Note: the PDK is modified. The flow below ran on ASAP7 with modified .lib files, in which the cells' delays, pin capacitances and power were randomly rescaled. The results are therefore not those of the original ASAP7. The other PDK files (.lef, .gds, wire RC) are unchanged.

<file path="config.mk">
export PLATFORM = asap7
export DESIGN_NAME = softmax_rr_arbiter
export DESIGN_NICKNAME = d
export VERILOG_FILES = /design/src/rtl/softmax_rr_arbiter.sv
export SDC_FILE = /design/constraint.sdc
export NUM_CORES = 1
export LEC_CHECK = 0
export BC_NLDM_LIB_FILES = /design/modified/asap7sc7p5t_AO_RVT_FF_nldm_211120.lib /design/modified/asap7sc7p5t_INVBUF_RVT_FF_nldm_220122.lib /design/modified/asap7sc7p5t_OA_RVT_FF_nldm_211120.lib /design/modified/asap7sc7p5t_SIMPLE_RVT_FF_nldm_211120.lib /design/modified/asap7sc7p5t_SEQ_RVT_FF_nldm_220123.lib
export BUFFER_PORTS_ARGS = -buffer_cell BUFx2_ASAP7_75t_R
export CORE_AREA = 1 1 21.7 21.9
export CORNER = BC
export DETAILED_ROUTE_END_ITERATION = 10
export DIE_AREA = 0 0 22.7 22.9
export GPL_ROUTABILITY_DRIVEN = 0
export PLACE_DENSITY = 0.72
export SKIP_LAST_GASP = 1
export SYNTH_ARGS = -nofsm -noshare
export SYNTH_HDL_FRONTEND = slang
export SYNTH_SLANG_ARGS = --single-unit
export TNS_END_PERCENT = 1
</file>
<file path="constraint.sdc">
# times in ps, capacitances in fF
create_clock -name clk -period 330 [get_ports clk]
set_input_delay 49.5 -clock clk [delete_from_list [all_inputs] [get_ports clk]]
set_output_delay 49.5 -clock clk [all_outputs]
set_load 2 [all_outputs]
</file>
<file path="src/rtl/softmax_rr_arbiter.sv">
// Purpose: round-robin share of one 4-lane softmax core between two requesters, with a done-watchdog.
// Latency: accept at A, core_start at A+1, rsp_valid from A+4 with a 2-cycle core; 5 cycles/op minimum.
// Backpressure: a response is held until the granted requester takes it; no new accept until then.
module softmax_rr_arbiter #(
  parameter int WIDTH      = 32,
  parameter int FRAC_WIDTH = 16,
  parameter int TIMEOUT    = 15
) (
  input  logic                 clk,
  input  logic                 rst,
  input  logic [1:0]           req_valid,
  output logic [1:0]           req_ready,
  input  logic [2*4*WIDTH-1:0] req_x,
  output logic [1:0]           rsp_valid,
  input  logic [1:0]           rsp_ready,
  output logic [4*WIDTH-1:0]   rsp_y,
  output logic                 core_start,
  output logic [4*WIDTH-1:0]   core_x,
  input  logic [4*WIDTH-1:0]   core_y,
  input  logic                 core_done,
  output logic                 busy,
  output logic                 err_timeout
);

  localparam int VW   = 4 * WIDTH;
  localparam int WD_W = $clog2(TIMEOUT);

  // Elaboration-time sanity checks on the parameter set.
  if (TIMEOUT < 3) begin : g_bad_timeout
    $error("softmax_rr_arbiter: TIMEOUT must be >= 3");
  end
  if (FRAC_WIDTH > WIDTH) begin : g_bad_frac
    $error("softmax_rr_arbiter: FRAC_WIDTH must not exceed WIDTH");
  end

  typedef enum logic [1:0] {
    IDLE  = 2'd0,
    ISSUE = 2'd1,
    WAIT  = 2'd2,
    RESP  = 2'd3
  } state_t;

  state_t          state;
  state_t          state_nxt;
  logic            last_grant;
  logic            gnt;
  logic            sel;
  logic            wd_expired;
  logic [WD_W-1:0] wd_cnt;
  logic [VW-1:0]   x_reg;
  logic [VW-1:0]   y_reg;

  // The requester that did not win last time has priority; otherwise the only valid one wins.
  assign sel        = req_valid[~last_grant] ? ~last_grant : last_grant;
  assign wd_expired = (wd_cnt == WD_W'(TIMEOUT - 1));

  assign core_x = x_reg;
  assign rsp_y  = y_reg;

  // State register.
  always_ff @(posedge clk) begin
    if (rst) begin
      state <= IDLE;
    end else begin
      state <= state_nxt;
    end
  end

  // Next-state decode; a late or stray core_done outside WAIT is ignored.
  always_comb begin
    state_nxt = state;
    case (state)
      IDLE:    if (|req_valid) state_nxt = ISSUE;
      ISSUE:   state_nxt = WAIT;
      WAIT: begin
        if (core_done)       state_nxt = RESP;
        else if (wd_expired) state_nxt = IDLE;
      end
      RESP:    if (rsp_ready[gnt]) state_nxt = IDLE;
      default: state_nxt = IDLE;
    endcase
  end

  // Output decode; req_ready is masked during reset so nothing looks accepted while the block is being cleared.
  always_comb begin
    req_ready   = 2'b00;
    rsp_valid   = 2'b00;
    core_start  = 1'b0;
    err_timeout = 1'b0;
    busy        = (state != IDLE);
    case (state)
      IDLE:    if (!rst && (|req_valid)) req_ready[sel] = 1'b1;
      ISSUE:   core_start = 1'b1;
      WAIT:    err_timeout = !core_done && wd_expired;
      RESP:    rsp_valid[gnt] = 1'b1;
      default: ;
    endcase
  end

  // Datapath: operand capture on accept, result capture on done, watchdog count, arbitration history.
  always_ff @(posedge clk) begin
    if (rst) begin
      last_grant <= 1'b1;
      gnt        <= 1'b0;
      wd_cnt     <= '0;
      x_reg      <= '0;
      y_reg      <= '0;
    end else begin
      case (state)
        IDLE: begin
          if (|req_valid) begin
            x_reg <= sel ? req_x[VW +: VW] : req_x[0 +: VW];
            gnt   <= sel;
          end
        end
        ISSUE: wd_cnt <= '0;
        WAIT: begin
          if (core_done)       y_reg      <= core_y;
          else if (wd_expired) last_grant <= gnt;
          else                 wd_cnt     <= wd_cnt + WD_W'(1);
        end
        RESP: begin
          if (rsp_ready[gnt]) last_grant <= gnt;
        end
        default: ;
      endcase
    end
  end

endmodule

</file>
<file path="asap7_excerpts/config.mk">
# Some lines of asap7/config.mk
# The design's config.mk overrides what is set with ?=.
export DONT_USE_CELLS          = *x1p*_ASAP7* *xp*_ASAP7*
export DONT_USE_CELLS          += SDF* ICG*
export MIN_ROUTING_LAYER       ?= M2
export MIN_CLK_ROUTING_LAYER   ?= M4
export MAX_ROUTING_LAYER       ?= M7
</file>
<file path="asap7_excerpts/tech.lef">
# Some lines of asap7/lef/asap7_tech_1x_201209.lef
LAYER M1
  TYPE ROUTING ;
  DIRECTION VERTICAL ;
  PITCH 0.036 ;
  WIDTH 0.018 ;
END M1
LAYER M2
  TYPE ROUTING ;
  DIRECTION HORIZONTAL ;
  WIDTH 0.018 ;
  PITCH 0.045 0.036 ;
END M2
LAYER M3
  TYPE ROUTING ;
  DIRECTION VERTICAL ;
  PITCH 0.036 ;
  WIDTH 0.018 ;
END M3
LAYER M4
  TYPE ROUTING ;
  DIRECTION HORIZONTAL ;
  PITCH 0.048 ;
  WIDTH 0.024 ;
END M4
LAYER M5
  TYPE ROUTING ;
  DIRECTION VERTICAL ;
  PITCH 0.048 ;
  WIDTH 0.024 ;
END M5
LAYER M6
  TYPE ROUTING ;
  DIRECTION HORIZONTAL ;
  PITCH 0.064 ;
  WIDTH 0.032 ;
END M6
LAYER M7
  TYPE ROUTING ;
  DIRECTION VERTICAL ;
  PITCH 0.064 ;
  WIDTH 0.032 ;
  TYPE ROUTING ;
  DIRECTION VERTICAL ;
END M7
# Some lines of asap7/lef/asap7sc7p5t_28_R_1x_220121a.lef
SITE asap7sc7p5t
  CLASS CORE ;
  SIZE 0.054 BY 0.270 ;
END asap7sc7p5t
</file>
<file path="asap7_excerpts/setRC.tcl">
# Some lines of asap7/setRC.tcl
# Resistance in kohm and capacitance in fF, per um of wire. Final timing uses extracted values instead.
set_layer_rc -layer M2 -resistance 4.62311E-02 -capacitance 1.84542E-01
set_layer_rc -layer M3 -resistance 3.63251E-02 -capacitance 1.53955E-01
set_layer_rc -layer M4 -resistance 2.03083E-02 -capacitance 1.89434E-01
set_layer_rc -layer M5 -resistance 1.93005E-02 -capacitance 1.71593E-01
set_layer_rc -layer M6 -resistance 1.18619E-02 -capacitance 1.76146E-01
set_layer_rc -layer M7 -resistance 1.25311E-02 -capacitance 1.47030E-01
set_wire_rc -signal -resistance 3.23151E-02 -capacitance 1.73323E-01
set_wire_rc -clock -resistance 5.13971E-02 -capacitance 1.44549E-01
</file>
<file path="asap7_excerpts/modified/cells.lib">
/* modified .lib (not the original values) */
/* Excerpt of the modified library that the flow read. Cells: for some kinds of gate, the type with
   the most total area after synthesis. It also covers part of the worst setup path after synthesis.
   Some of that path's arcs have their delay table, with only the index points near the path's slews
   and loads. The other tables are samples, cut to their first index points. All files have the
   units and conditions of the first. Everything else is left out. */
/* /design/modified/asap7sc7p5t_AO_RVT_FF_nldm_211120.lib (modified) */
library (asap7sc7p5t_AO_RVT_FF_nldm_211120) {
  delay_model : table_lookup;
  capacitive_load_unit (1,ff);
  leakage_power_unit : "1pW";
  time_unit : "1ps";
  voltage_unit : "1V";
  input_threshold_pct_fall : 50;
  input_threshold_pct_rise : 50;
  nom_voltage : 0.77;
  output_threshold_pct_fall : 50;
  output_threshold_pct_rise : 50;
  slew_lower_threshold_pct_fall : 10;
  slew_lower_threshold_pct_rise : 10;
  slew_upper_threshold_pct_fall : 90;
  slew_upper_threshold_pct_rise : 90;
  lu_table_template (delay_template_7x7_x1) {
    variable_1 : input_net_transition;
    variable_2 : total_output_net_capacitance;
  }
  power_lut_template (power_template_7x7_x1) {
    variable_1 : input_transition_time;
    variable_2 : total_output_net_capacitance;
  }
  cell (AO22x1_ASAP7_75t_R) {
    area : 0.13122;
    leakage_power () {
      value : 104.223;
    }
    pin (Y) {
      direction : output;
      function : "(A1 * A2) + (B1 * B2)";
      timing () {
        related_pin : "A1";
        timing_sense : positive_unate;
        timing_type : combinational;
        cell_rise (delay_template_7x7_x1) {
          index_1 ("5, 10");
          index_2 ("0.72, 1.44");
          values ( \
            "20.2093, 23.4409", \
            "21.4615, 24.6889" \
          );
        }
      }
      internal_power () {
        related_pin : "B2";
        when : "(!A1 * !A2 * B1)";
        rise_power (power_template_7x7_x1) {
          index_1 ("5, 10, 20");
          index_2 ("0.72, 1.44");
          values ( \
            "0.208156, 0.216668", \
            "0.201094, 0.209109", \
            "0.194837, 0.200197" \
          );
        }
      }
    }
    pin (A1) {
      direction : input;
      capacitance : 0.323794;
    }
    pin (A2) {
      direction : input;
      capacitance : 0.351853;
    }
    pin (B1) {
      direction : input;
      capacitance : 0.342799;
    }
    pin (B2) {
      direction : input;
      capacitance : 0.363581;
    }
  }
}
/* /design/modified/asap7sc7p5t_INVBUF_RVT_FF_nldm_220122.lib (modified) */
library (asap7sc7p5t_INVBUF_RVT_FF_nldm_211120) {
  lu_table_template (delay_template_7x7_x1) {
    variable_1 : input_net_transition;
    variable_2 : total_output_net_capacitance;
  }
  cell (BUFx2_ASAP7_75t_R) {
    area : 0.0729;
    leakage_power () {
      value : 151.343;
    }
    pin (Y) {
      direction : output;
      function : "A";
      timing () {
        related_pin : "A";
        timing_sense : positive_unate;
        timing_type : combinational;
        cell_rise (delay_template_7x7_x1) {
          index_1 ("5, 10, 20");
          index_2 ("1.44, 2.88");
          values ( \
            "10.7797, 12.7225", \
            "12.075, 14.0128", \
            "14.3705, 16.2962" \
          );
        }
      }
    }
    pin (A) {
      direction : input;
      capacitance : 0.623205;
    }
  }
  cell (INVx1_ASAP7_75t_R) {
    area : 0.04374;
    leakage_power () {
      value : 81.2143;
    }
    pin (Y) {
      direction : output;
      function : "!A";
      timing () {
        related_pin : "A";
        timing_sense : negative_unate;
        timing_type : combinational;
        cell_rise (delay_template_7x7_x1) {
          index_1 ("5, 10, 20");
          index_2 ("0.72, 1.44, 2.88");
          values ( \
            "6.12619, 8.45559, 13.0169", \
            "7.86955, 10.4392, 14.98", \
            "10.3367, 13.75, 19.1284" \
          );
        }
      }
    }
    pin (A) {
      direction : input;
      capacitance : 0.676879;
    }
  }
  cell (INVx3_ASAP7_75t_R) {
    area : 0.0729;
    pin (Y) {
      direction : output;
      function : "!A";
      timing () {
        related_pin : "A";
        timing_sense : negative_unate;
        timing_type : combinational;
        cell_fall (delay_template_7x7_x1) {
          index_1 ("40, 80");
          index_2 ("1.44, 2.88");
          values ( \
            "8.94571, 12.3482", \
            "10.9025, 15.4416" \
          );
        }
      }
    }
    pin (A) {
      direction : input;
      capacitance : 1.93986;
    }
  }
}
/* /design/modified/asap7sc7p5t_OA_RVT_FF_nldm_211120.lib (modified) */
library (asap7sc7p5t_OA_RVT_FF_nldm_211120) {
  lu_table_template (delay_template_7x7_x1) {
    variable_1 : input_net_transition;
    variable_2 : total_output_net_capacitance;
  }
  power_lut_template (power_template_7x7_x1) {
    variable_1 : input_transition_time;
    variable_2 : total_output_net_capacitance;
  }
  cell (OA211x2_ASAP7_75t_R) {
    area : 0.11664;
    leakage_power () {
      value : 140.634;
    }
    pin (Y) {
      direction : output;
      function : "(A1 * B * C) + (A2 * B * C)";
      timing () {
        related_pin : "A1";
        timing_sense : positive_unate;
        timing_type : combinational;
        cell_rise (delay_template_7x7_x1) {
          index_1 ("5, 10");
          index_2 ("1.44, 2.88");
          values ( \
            "17.8103, 20.464", \
            "19.1164, 21.6821" \
          );
        }
      }
      internal_power () {
        related_pin : "C";
        when : "(!A1 * A2 * B)";
        rise_power (power_template_7x7_x1) {
          index_1 ("5, 10, 20");
          index_2 ("1.44, 2.88, 5.76");
          values ( \
            "0.312014, 0.32017, 0.332725", \
            "0.30912, 0.317001, 0.329663", \
            "0.305529, 0.312186, 0.316069" \
          );
        }
      }
    }
    pin (A1) {
      direction : input;
      capacitance : 0.633164;
    }
    pin (A2) {
      direction : input;
      capacitance : 0.66739;
    }
    pin (B) {
      direction : input;
      capacitance : 0.51131;
    }
    pin (C) {
      direction : input;
      capacitance : 0.523295;
    }
  }
}
/* /design/modified/asap7sc7p5t_SIMPLE_RVT_FF_nldm_211120.lib (modified) */
library (asap7sc7p5t_SIMPLE_RVT_FF_nldm_250407) {
  lu_table_template (delay_template_7x7) {
    variable_1 : input_net_transition;
    variable_2 : total_output_net_capacitance;
  }
  cell (AND2x2_ASAP7_75t_R) {
    area : 0.08748;
    cell_leakage_power : 195.574;
    leakage_power () {
      value : 195.574;
    }
    pin (Y) {
      direction : output;
      function : "(A * B)";
      timing () {
        related_pin : "A";
        timing_sense : positive_unate;
        timing_type : combinational;
        cell_rise (delay_template_7x7) {
          index_1 ("5, 10");
          index_2 ("1.44, 2.88");
          values ( \
            "14.3666, 16.8266", \
            "15.3255, 17.7832" \
          );
        }
      }
    }
    pin (A) {
      direction : input;
      capacitance : 0.639046;
    }
    pin (B) {
      direction : input;
      capacitance : 0.652022;
    }
  }
  cell (NAND2x1_ASAP7_75t_R) {
    area : 0.08748;
    cell_leakage_power : 98.5808;
    leakage_power () {
      value : 98.5808;
    }
    pin (Y) {
      direction : output;
      function : "(!A) + (!B)";
      timing () {
        related_pin : "A";
        timing_sense : negative_unate;
        timing_type : combinational;
        cell_rise (delay_template_7x7) {
          index_1 ("5, 10");
          index_2 ("0.72, 1.44");
          values ( \
            "9.53858, 12.0014", \
            "11.5546, 14.0321" \
          );
        }
      }
    }
    pin (A) {
      direction : input;
      capacitance : 1.26241;
    }
    pin (B) {
      direction : input;
      capacitance : 1.26424;
    }
  }
  cell (NOR2x1_ASAP7_75t_R) {
    area : 0.08748;
    cell_leakage_power : 55.9649;
    leakage_power () {
      value : 55.9649;
    }
    pin (Y) {
      direction : output;
      function : "(!A * !B)";
      timing () {
        related_pin : "A";
        timing_sense : negative_unate;
        timing_type : combinational;
        cell_rise (delay_template_7x7) {
          index_1 ("5, 10");
          index_2 ("0.72, 1.44");
          values ( \
            "10.7772, 13.7777", \
            "12.713, 15.8093" \
          );
        }
      }
    }
    pin (A) {
      direction : input;
      capacitance : 1.01318;
    }
    pin (B) {
      direction : input;
      capacitance : 1.0269;
    }
  }
  cell (OR2x2_ASAP7_75t_R) {
    area : 0.08748;
    cell_leakage_power : 127.091;
    leakage_power () {
      value : 127.091;
    }
    pin (Y) {
      direction : output;
      function : "(A) + (B)";
    }
    pin (A) {
      direction : input;
      capacitance : 0.562637;
    }
    pin (B) {
      direction : input;
      capacitance : 0.560601;
    }
  }
  cell (OR3x2_ASAP7_75t_R) {
    area : 0.10206;
    pin (Y) {
      direction : output;
      function : "(A) + (B) + (C)";
      timing () {
        related_pin : "B";
        timing_sense : positive_unate;
        timing_type : combinational;
        cell_fall (delay_template_7x7) {
          index_1 ("10, 20, 40, 80");
          index_2 ("1.44, 2.88, 5.76");
          values ( \
            "34.4517, 38.4816, 44.9977", \
            "37.5495, 41.5685, 48.0883", \
            "43.3003, 47.3972, 53.9943", \
            "52.2606, 56.4782, 63.2684" \
          );
        }
      }
    }
    pin (A) {
      direction : input;
      capacitance : 0.64148;
    }
    pin (B) {
      direction : input;
      capacitance : 0.600871;
    }
    pin (C) {
      direction : input;
      capacitance : 0.63054;
    }
  }
  cell (OR4x1_ASAP7_75t_R) {
    area : 0.10206;
    pin (Y) {
      direction : output;
      function : "(A) + (B) + (C) + (D)";
      timing () {
        related_pin : "B";
        timing_sense : positive_unate;
        timing_type : combinational;
        cell_fall (delay_template_7x7) {
          index_1 ("10, 20");
          index_2 ("1.44, 2.88");
          values ( \
            "38.0346, 44.522", \
            "40.9784, 47.4688" \
          );
        }
      }
    }
    pin (A) {
      direction : input;
      capacitance : 0.643791;
    }
    pin (B) {
      direction : input;
      capacitance : 0.601372;
    }
    pin (C) {
      direction : input;
      capacitance : 0.600087;
    }
    pin (D) {
      direction : input;
      capacitance : 0.617834;
    }
  }
}
/* /design/modified/asap7sc7p5t_SEQ_RVT_FF_nldm_220123.lib (modified) */
library (asap7sc7p5t_SEQ_RVT_FF_nldm_220123) {
  lu_table_template (delay_template_7x7) {
    variable_1 : input_net_transition;
    variable_2 : total_output_net_capacitance;
  }
  power_lut_template (passive_power_template_7x1) {
    variable_1 : input_transition_time;
  }
  cell (DFFHQNx1_ASAP7_75t_R) {
    area : 0.2916;
    leakage_power () {
      value : 203.442;
    }
    pin (QN) {
      direction : output;
      function : "IQN";
      timing () {
        related_pin : "CLK";
        timing_sense : non_unate;
        timing_type : rising_edge;
        cell_rise (delay_template_7x7) {
          index_1 ("5, 10, 20");
          index_2 ("5.76, 11.52, 23.04");
          values ( \
            "73.3423, 96.0031, 139.18", \
            "75.5572, 98.2366, 141.397", \
            "79.2201, 101.879, 145.053" \
          );
        }
      }
    }
    pin (CLK) {
      direction : input;
      capacitance : 0.600311;
      internal_power () {
        when : "(!D * !QN)";
        fall_power (passive_power_template_7x1) {
          index_1 ("5, 10, 20");
          values ( \
            "1.1533, 1.14399, 1.13571" \
          );
        }
      }
    }
    pin (D) {
      direction : input;
      capacitance : 0.714552;
    }
    ff (IQN,IQNN) {
      clocked_on : "CLK";
      next_state : "!D";
    }
  }
}
</file>
# results with the modified .lib
### The excerpt's cells in the synthesized netlist

Instances and area:

| library cell | number | total area (µm²) |
|---|---|---|
| DFFHQNx1 | 264 | 76.982 |
| AO22x1 | 128 | 16.796 |
| OA211x2 | 131 | 15.280 |
| AND2x2 | 137 | 11.985 |
| INVx1 | 263 | 11.504 |
| OR2x2 | 129 | 11.285 |
| BUFx2 | 91 | 6.634 |
| NAND2x1 | 5 | 0.437 |
| NOR2x1 | 5 | 0.437 |
| OR4x1 | 2 | 0.204 |
| OR3x2 | 1 | 0.102 |
| INVx3 | 1 | 0.073 |
| types not in the excerpt (13) | 168 | 15.134 |
| total | 1,325 | 166.854 |

### Worst setup path after synthesis, arc by arc

No wires, ideal clock.

| start of the path | value |
|---|---|
| kind | reg-to-output |
| clock arrival at the launching flip-flop | 0.0 ps |

Arc by arc:

| library cell | timing arc | edges | input slew (ps) | fanout | load (fF) | arc delay (ps) | output arrival (ps) |
|---|---|---|---|---|---|---|---|
| DFFHQNx1 | CLK->QN | rise->rise | 0.0 | 7 | 6.66 | 74.7 | 74.7 |
| INVx3 | A->Y | rise->fall | 66.8 | 2 | 1.04 | 9.1 | 83.7 |
| OR4x1 | B->Y | fall->fall | 14.1 | 3 | 1.94 | 41.5 | 125.2 |
| OR3x2 | B->Y | fall->fall | 23.1 | 3 | 2.72 | 42.0 | 167.3 |
| INVx1 | A->Y | fall->rise | 18.7 | 1 | 2.00 | 15.4 | 182.6 |

| end of the path | value |
|---|---|
| data arrival time | 182.6 ps |
| data required time | 280.5 ps |
| path slack | 97.9 ps |

# results with the modified .lib
==> results.toml <==
[worst_setup_path]
r2r.worst_path.cells = 6
worstSetupStartpoint = "last_grant"
path_max_fanout = 25
cp_slowest_stage_delay_ps = 73
worst_setup_path_start_kind = "flip-flop"
r2r-start = "last_grant"
end_kind = "primary output"
arrival_ps = 271
crit_slowest_cell = "DFFHQNx1"
rr_endpoint = "core_x[91]"
reg2reg_slack_ps = 40
path_cells = "NAND2x1, OAI21x1, AND2x2, BUFx2"
criticalPathCategory = "flip-flop to primary output"
crit_required_ps = 281

[logic_synthesis]
synth-seq-cells = 264
yosys_warnings = 1
synth.distinct_cells = 25
synth_comb_area_leader = "compound AO/OA/AOI/OAI gates"
synth_xor_area_frac = 0
synth_nets = 1716
synth_compound_area_frac = 0.269
avgSynthCellArea_sq_um = 0.126
yosys.area_share.adder = 0
synth_top_area_frac = 0.461
yosysSeqAreaShare = 0.461
netlist_instances = 1325
yosysTopAreaCell = "DFFHQNx1"
yosys.area_share.simple = 0.154
syn_area_sq_um = 167
ys_top_cells_by_area = "DFFHQNx1 46%, AO22x1 10%, OA211x2 9.2%"

[worst_hold_path]
hold_path.class = "input pin to flip-flop"
hp-start = "req_x[202]"
hold_path_depth = 3
min_to = "core_x[74]"

[run_status]
violations = "max-slew violations"
status = "complete, but fails checks"

[floorplanning]
fp-row-count = 77
fp.dieW_microns = 22.7
io_pins = 654
start_util = 0.389
dieArea_sq_um = 520
die_y_microns = 22.9
core-area_sq_um = 429

[drt]
drtPass1Iterations = 4
dr_total_vias = 14100
drt_iter0_drc = 288
drt-total-wl_microns = 4980
ant_nets = 0
wl_per_cell_microns = 2.37
viasPerCell = 6.68
drc_errors = 0

[global_route]
grt_pass1_vias = 13300
track_usage = 0.109
busiest_layer = "M2"
m4_usage = 0.0877
grt_pass1_wl_microns = 7320
m3_usage = 0.189
use_m2 = 0.226
grt_max_degree = 133
grt_overflow_total = 0

[finish]
nFillCells = 2147
syn2layout_area_growth_pct = 32.5
antenna_cells = 0
finalNetCount = 2323
final_layout_size_suffix_gt1_frac = 0.584
post-route-util = 0.516

[clocking]
cts.sinks = 264
cts_tree = "built"
clock_path_buffers = 3
clkSlewWorstSetupHoldPaths_ps = 12
cts_made_buffers = 31
clockRootBuffer = "BUFx4"
postCtsSetupBuffers = 0
htree_levels = 1
clkLatencyLatePin_ps = 69

[sta]
finalClockSkew_ps = 9.53
finalCritPeriodShare = 0.971
period_needed_ps = 321
finalSetupViolations = 0
hold_viol = 0
rsz0062_at_grt = "true"
hold-worst-slack_ps = 8.10
maxSlewHeadroom = -0.171
fmax_mhz = 3120
report.final.slew_viol_count = 58
worst_slew_pin_slew_ps = 375

[place]
place.detailed.hpwl_microns = 3860
io_buffers = 653

[power]
p_per_area_nw_per_um2 = 18700
peakVddDrop_uv = 5970
power_leakage_nw = 224

[run]
max_cap_violations = 0
-- power by group --
group | internal, W | switching (W) | leakage, nW | total, W
combinational | 0.000517 | 0.000351 | 155 | 0.000869
clock | 0.000551 | 0.000477 | 10.2 | 0.00103
sequential | 0.00221 | 0.0000346 | 58.2 | 0.00225
total | 0.00328 | 0.000862 | 224 | 0.00414
-- how the worst max path moves through the flow --
stage,cells after the start,slack [ps],to
final,4,9,req_ready[1]
after global routing,4,-3,req_ready[1]
after CTS,4,2,req_ready[1]
after detailed placement,4,50,rsp_y[51]
after global placement,4,53,rsp_y[56]
after floorplan,4,98,err_timeout
-- area by class of cell --
| type | count | area, sq um | area share |
|---|---|---|---|
| inverters | 265 | 11.7 | 0.0528 |
| repair buffers | 676 | 50.0 | 0.226 |
| clock inverters | 4 | 0.539 | 0.00244 |
| flip-flops and latches | 264 | 77.0 | 0.348 |
| multi-input cells | 694 | 70.7 | 0.320 |
| clock buffers | 49 | 6.74 | 0.0305 |
| well taps | 154 | 4.49 | 0.0203 |
-- per-layer routing --
layer | vias up | share of wire | wire [microns]
M7 | - | 0 | 0
M1 | 5526 | - | -
M2 | 7074 | 0.33 | 1650
M6 | 2 | 0.0010 | 5
M5 | 4 | 0.069 | 344
M3 | 1124 | 0.40 | 1980
M4 | 346 | 0.20 | 994
-- metrics by stage --
step / power [W] / worst slack [ps] / cells / cell area, sq um / TNS [ps]
6_report: 0.00414 / 9.41 / 2106 / 221 / 0
3_3_place_gp: 0.00316 / 53.2 / 2050 / 214 / 0
3_5_place_dp: 0.00317 / 50.0 / 2050 / 214 / 0
5_1_grt: 0.00423 / -2.68 / 2106 / 221 / -3.66
2_1_floorplan: 0.00288 / 97.9 / 1325 / 167 / 0
4_1_cts: 0.00416 / 2.07 / 2105 / 221 / 0
-- flip-flops by register name (all words and copies together) (netlist names) --
signal,cells
core_x,128
gnt,1
last_grant,1
rsp_y,128
state,2
wd_cnt,4
-- critical path: cells and delay by family (launching register included) --
| kind | cells | cell delay, ps |
|---|---|---|
| buf+inv | 1 | 14 |
| compound gates | 1 | 49 |
| flops | 1 | 72 |
| simple gates | 2 | 65 |
-- cells in the final DEF (no fill, tap or decap), types with 7 or more instances in the layout --
| cell | n |
|---|---|
| BUFx6f | 7 |
| AO22x1 | 128 |
| OR3x1 | 7 |
| AND2x2 | 137 |
| BUFx2 | 669 |
| OA211x2 | 131 |
| BUFx8 | 28 |
| AO21x1 | 131 |
| BUFx3 | 13 |
| INVx1 | 262 |
| OR2x2 | 129 |
| DFFHQNx1 | 263 |
-- timing repair --
item                                   CTS  global route
hold buffers                             2             1
setup endpoints to repair                0             3
gates resized for setup                  0             1
endpoints found under the hold margin    4             1
-- logic make-up (layout without fill, tap and decap cells) --
kind of cell           Yosys count  after routing
and+or+nand+nor                292            292
buffers and inverters          367            994
AOI/OAI and AO/OA              402            402
DFF                            264            264
-- cells in the mapped netlist --
| library cell | count |
|---|---|
| AO21x1 | 131 |
| INVx3 | 1 |
| AOI21x1 | 2 |
| BUFx2 | 91 |
| AO22x1 | 128 |
| OR2x2 | 129 |
| OR3x1 | 8 |
| OR3x2 | 1 |
| INVx4 | 1 |
| AO32x1 | 2 |
| BUFx3 | 11 |
| AO21x2 | 1 |
| AOI211x1 | 1 |
| NOR2x1 | 5 |
| NAND3x1 | 1 |
| NAND2x1 | 5 |
| AND3x1 | 3 |
| OAI21x1 | 2 |
| OA211x2 | 131 |
| DFFHQNx1 | 264 |
| OR4x1 | 2 |
| AND2x2 | 137 |
| INVx1 | 263 |
| OR5x1 | 1 |
| OA21x2 | 4 |
No activity file was read; power rests on OpenSTA's default activity.
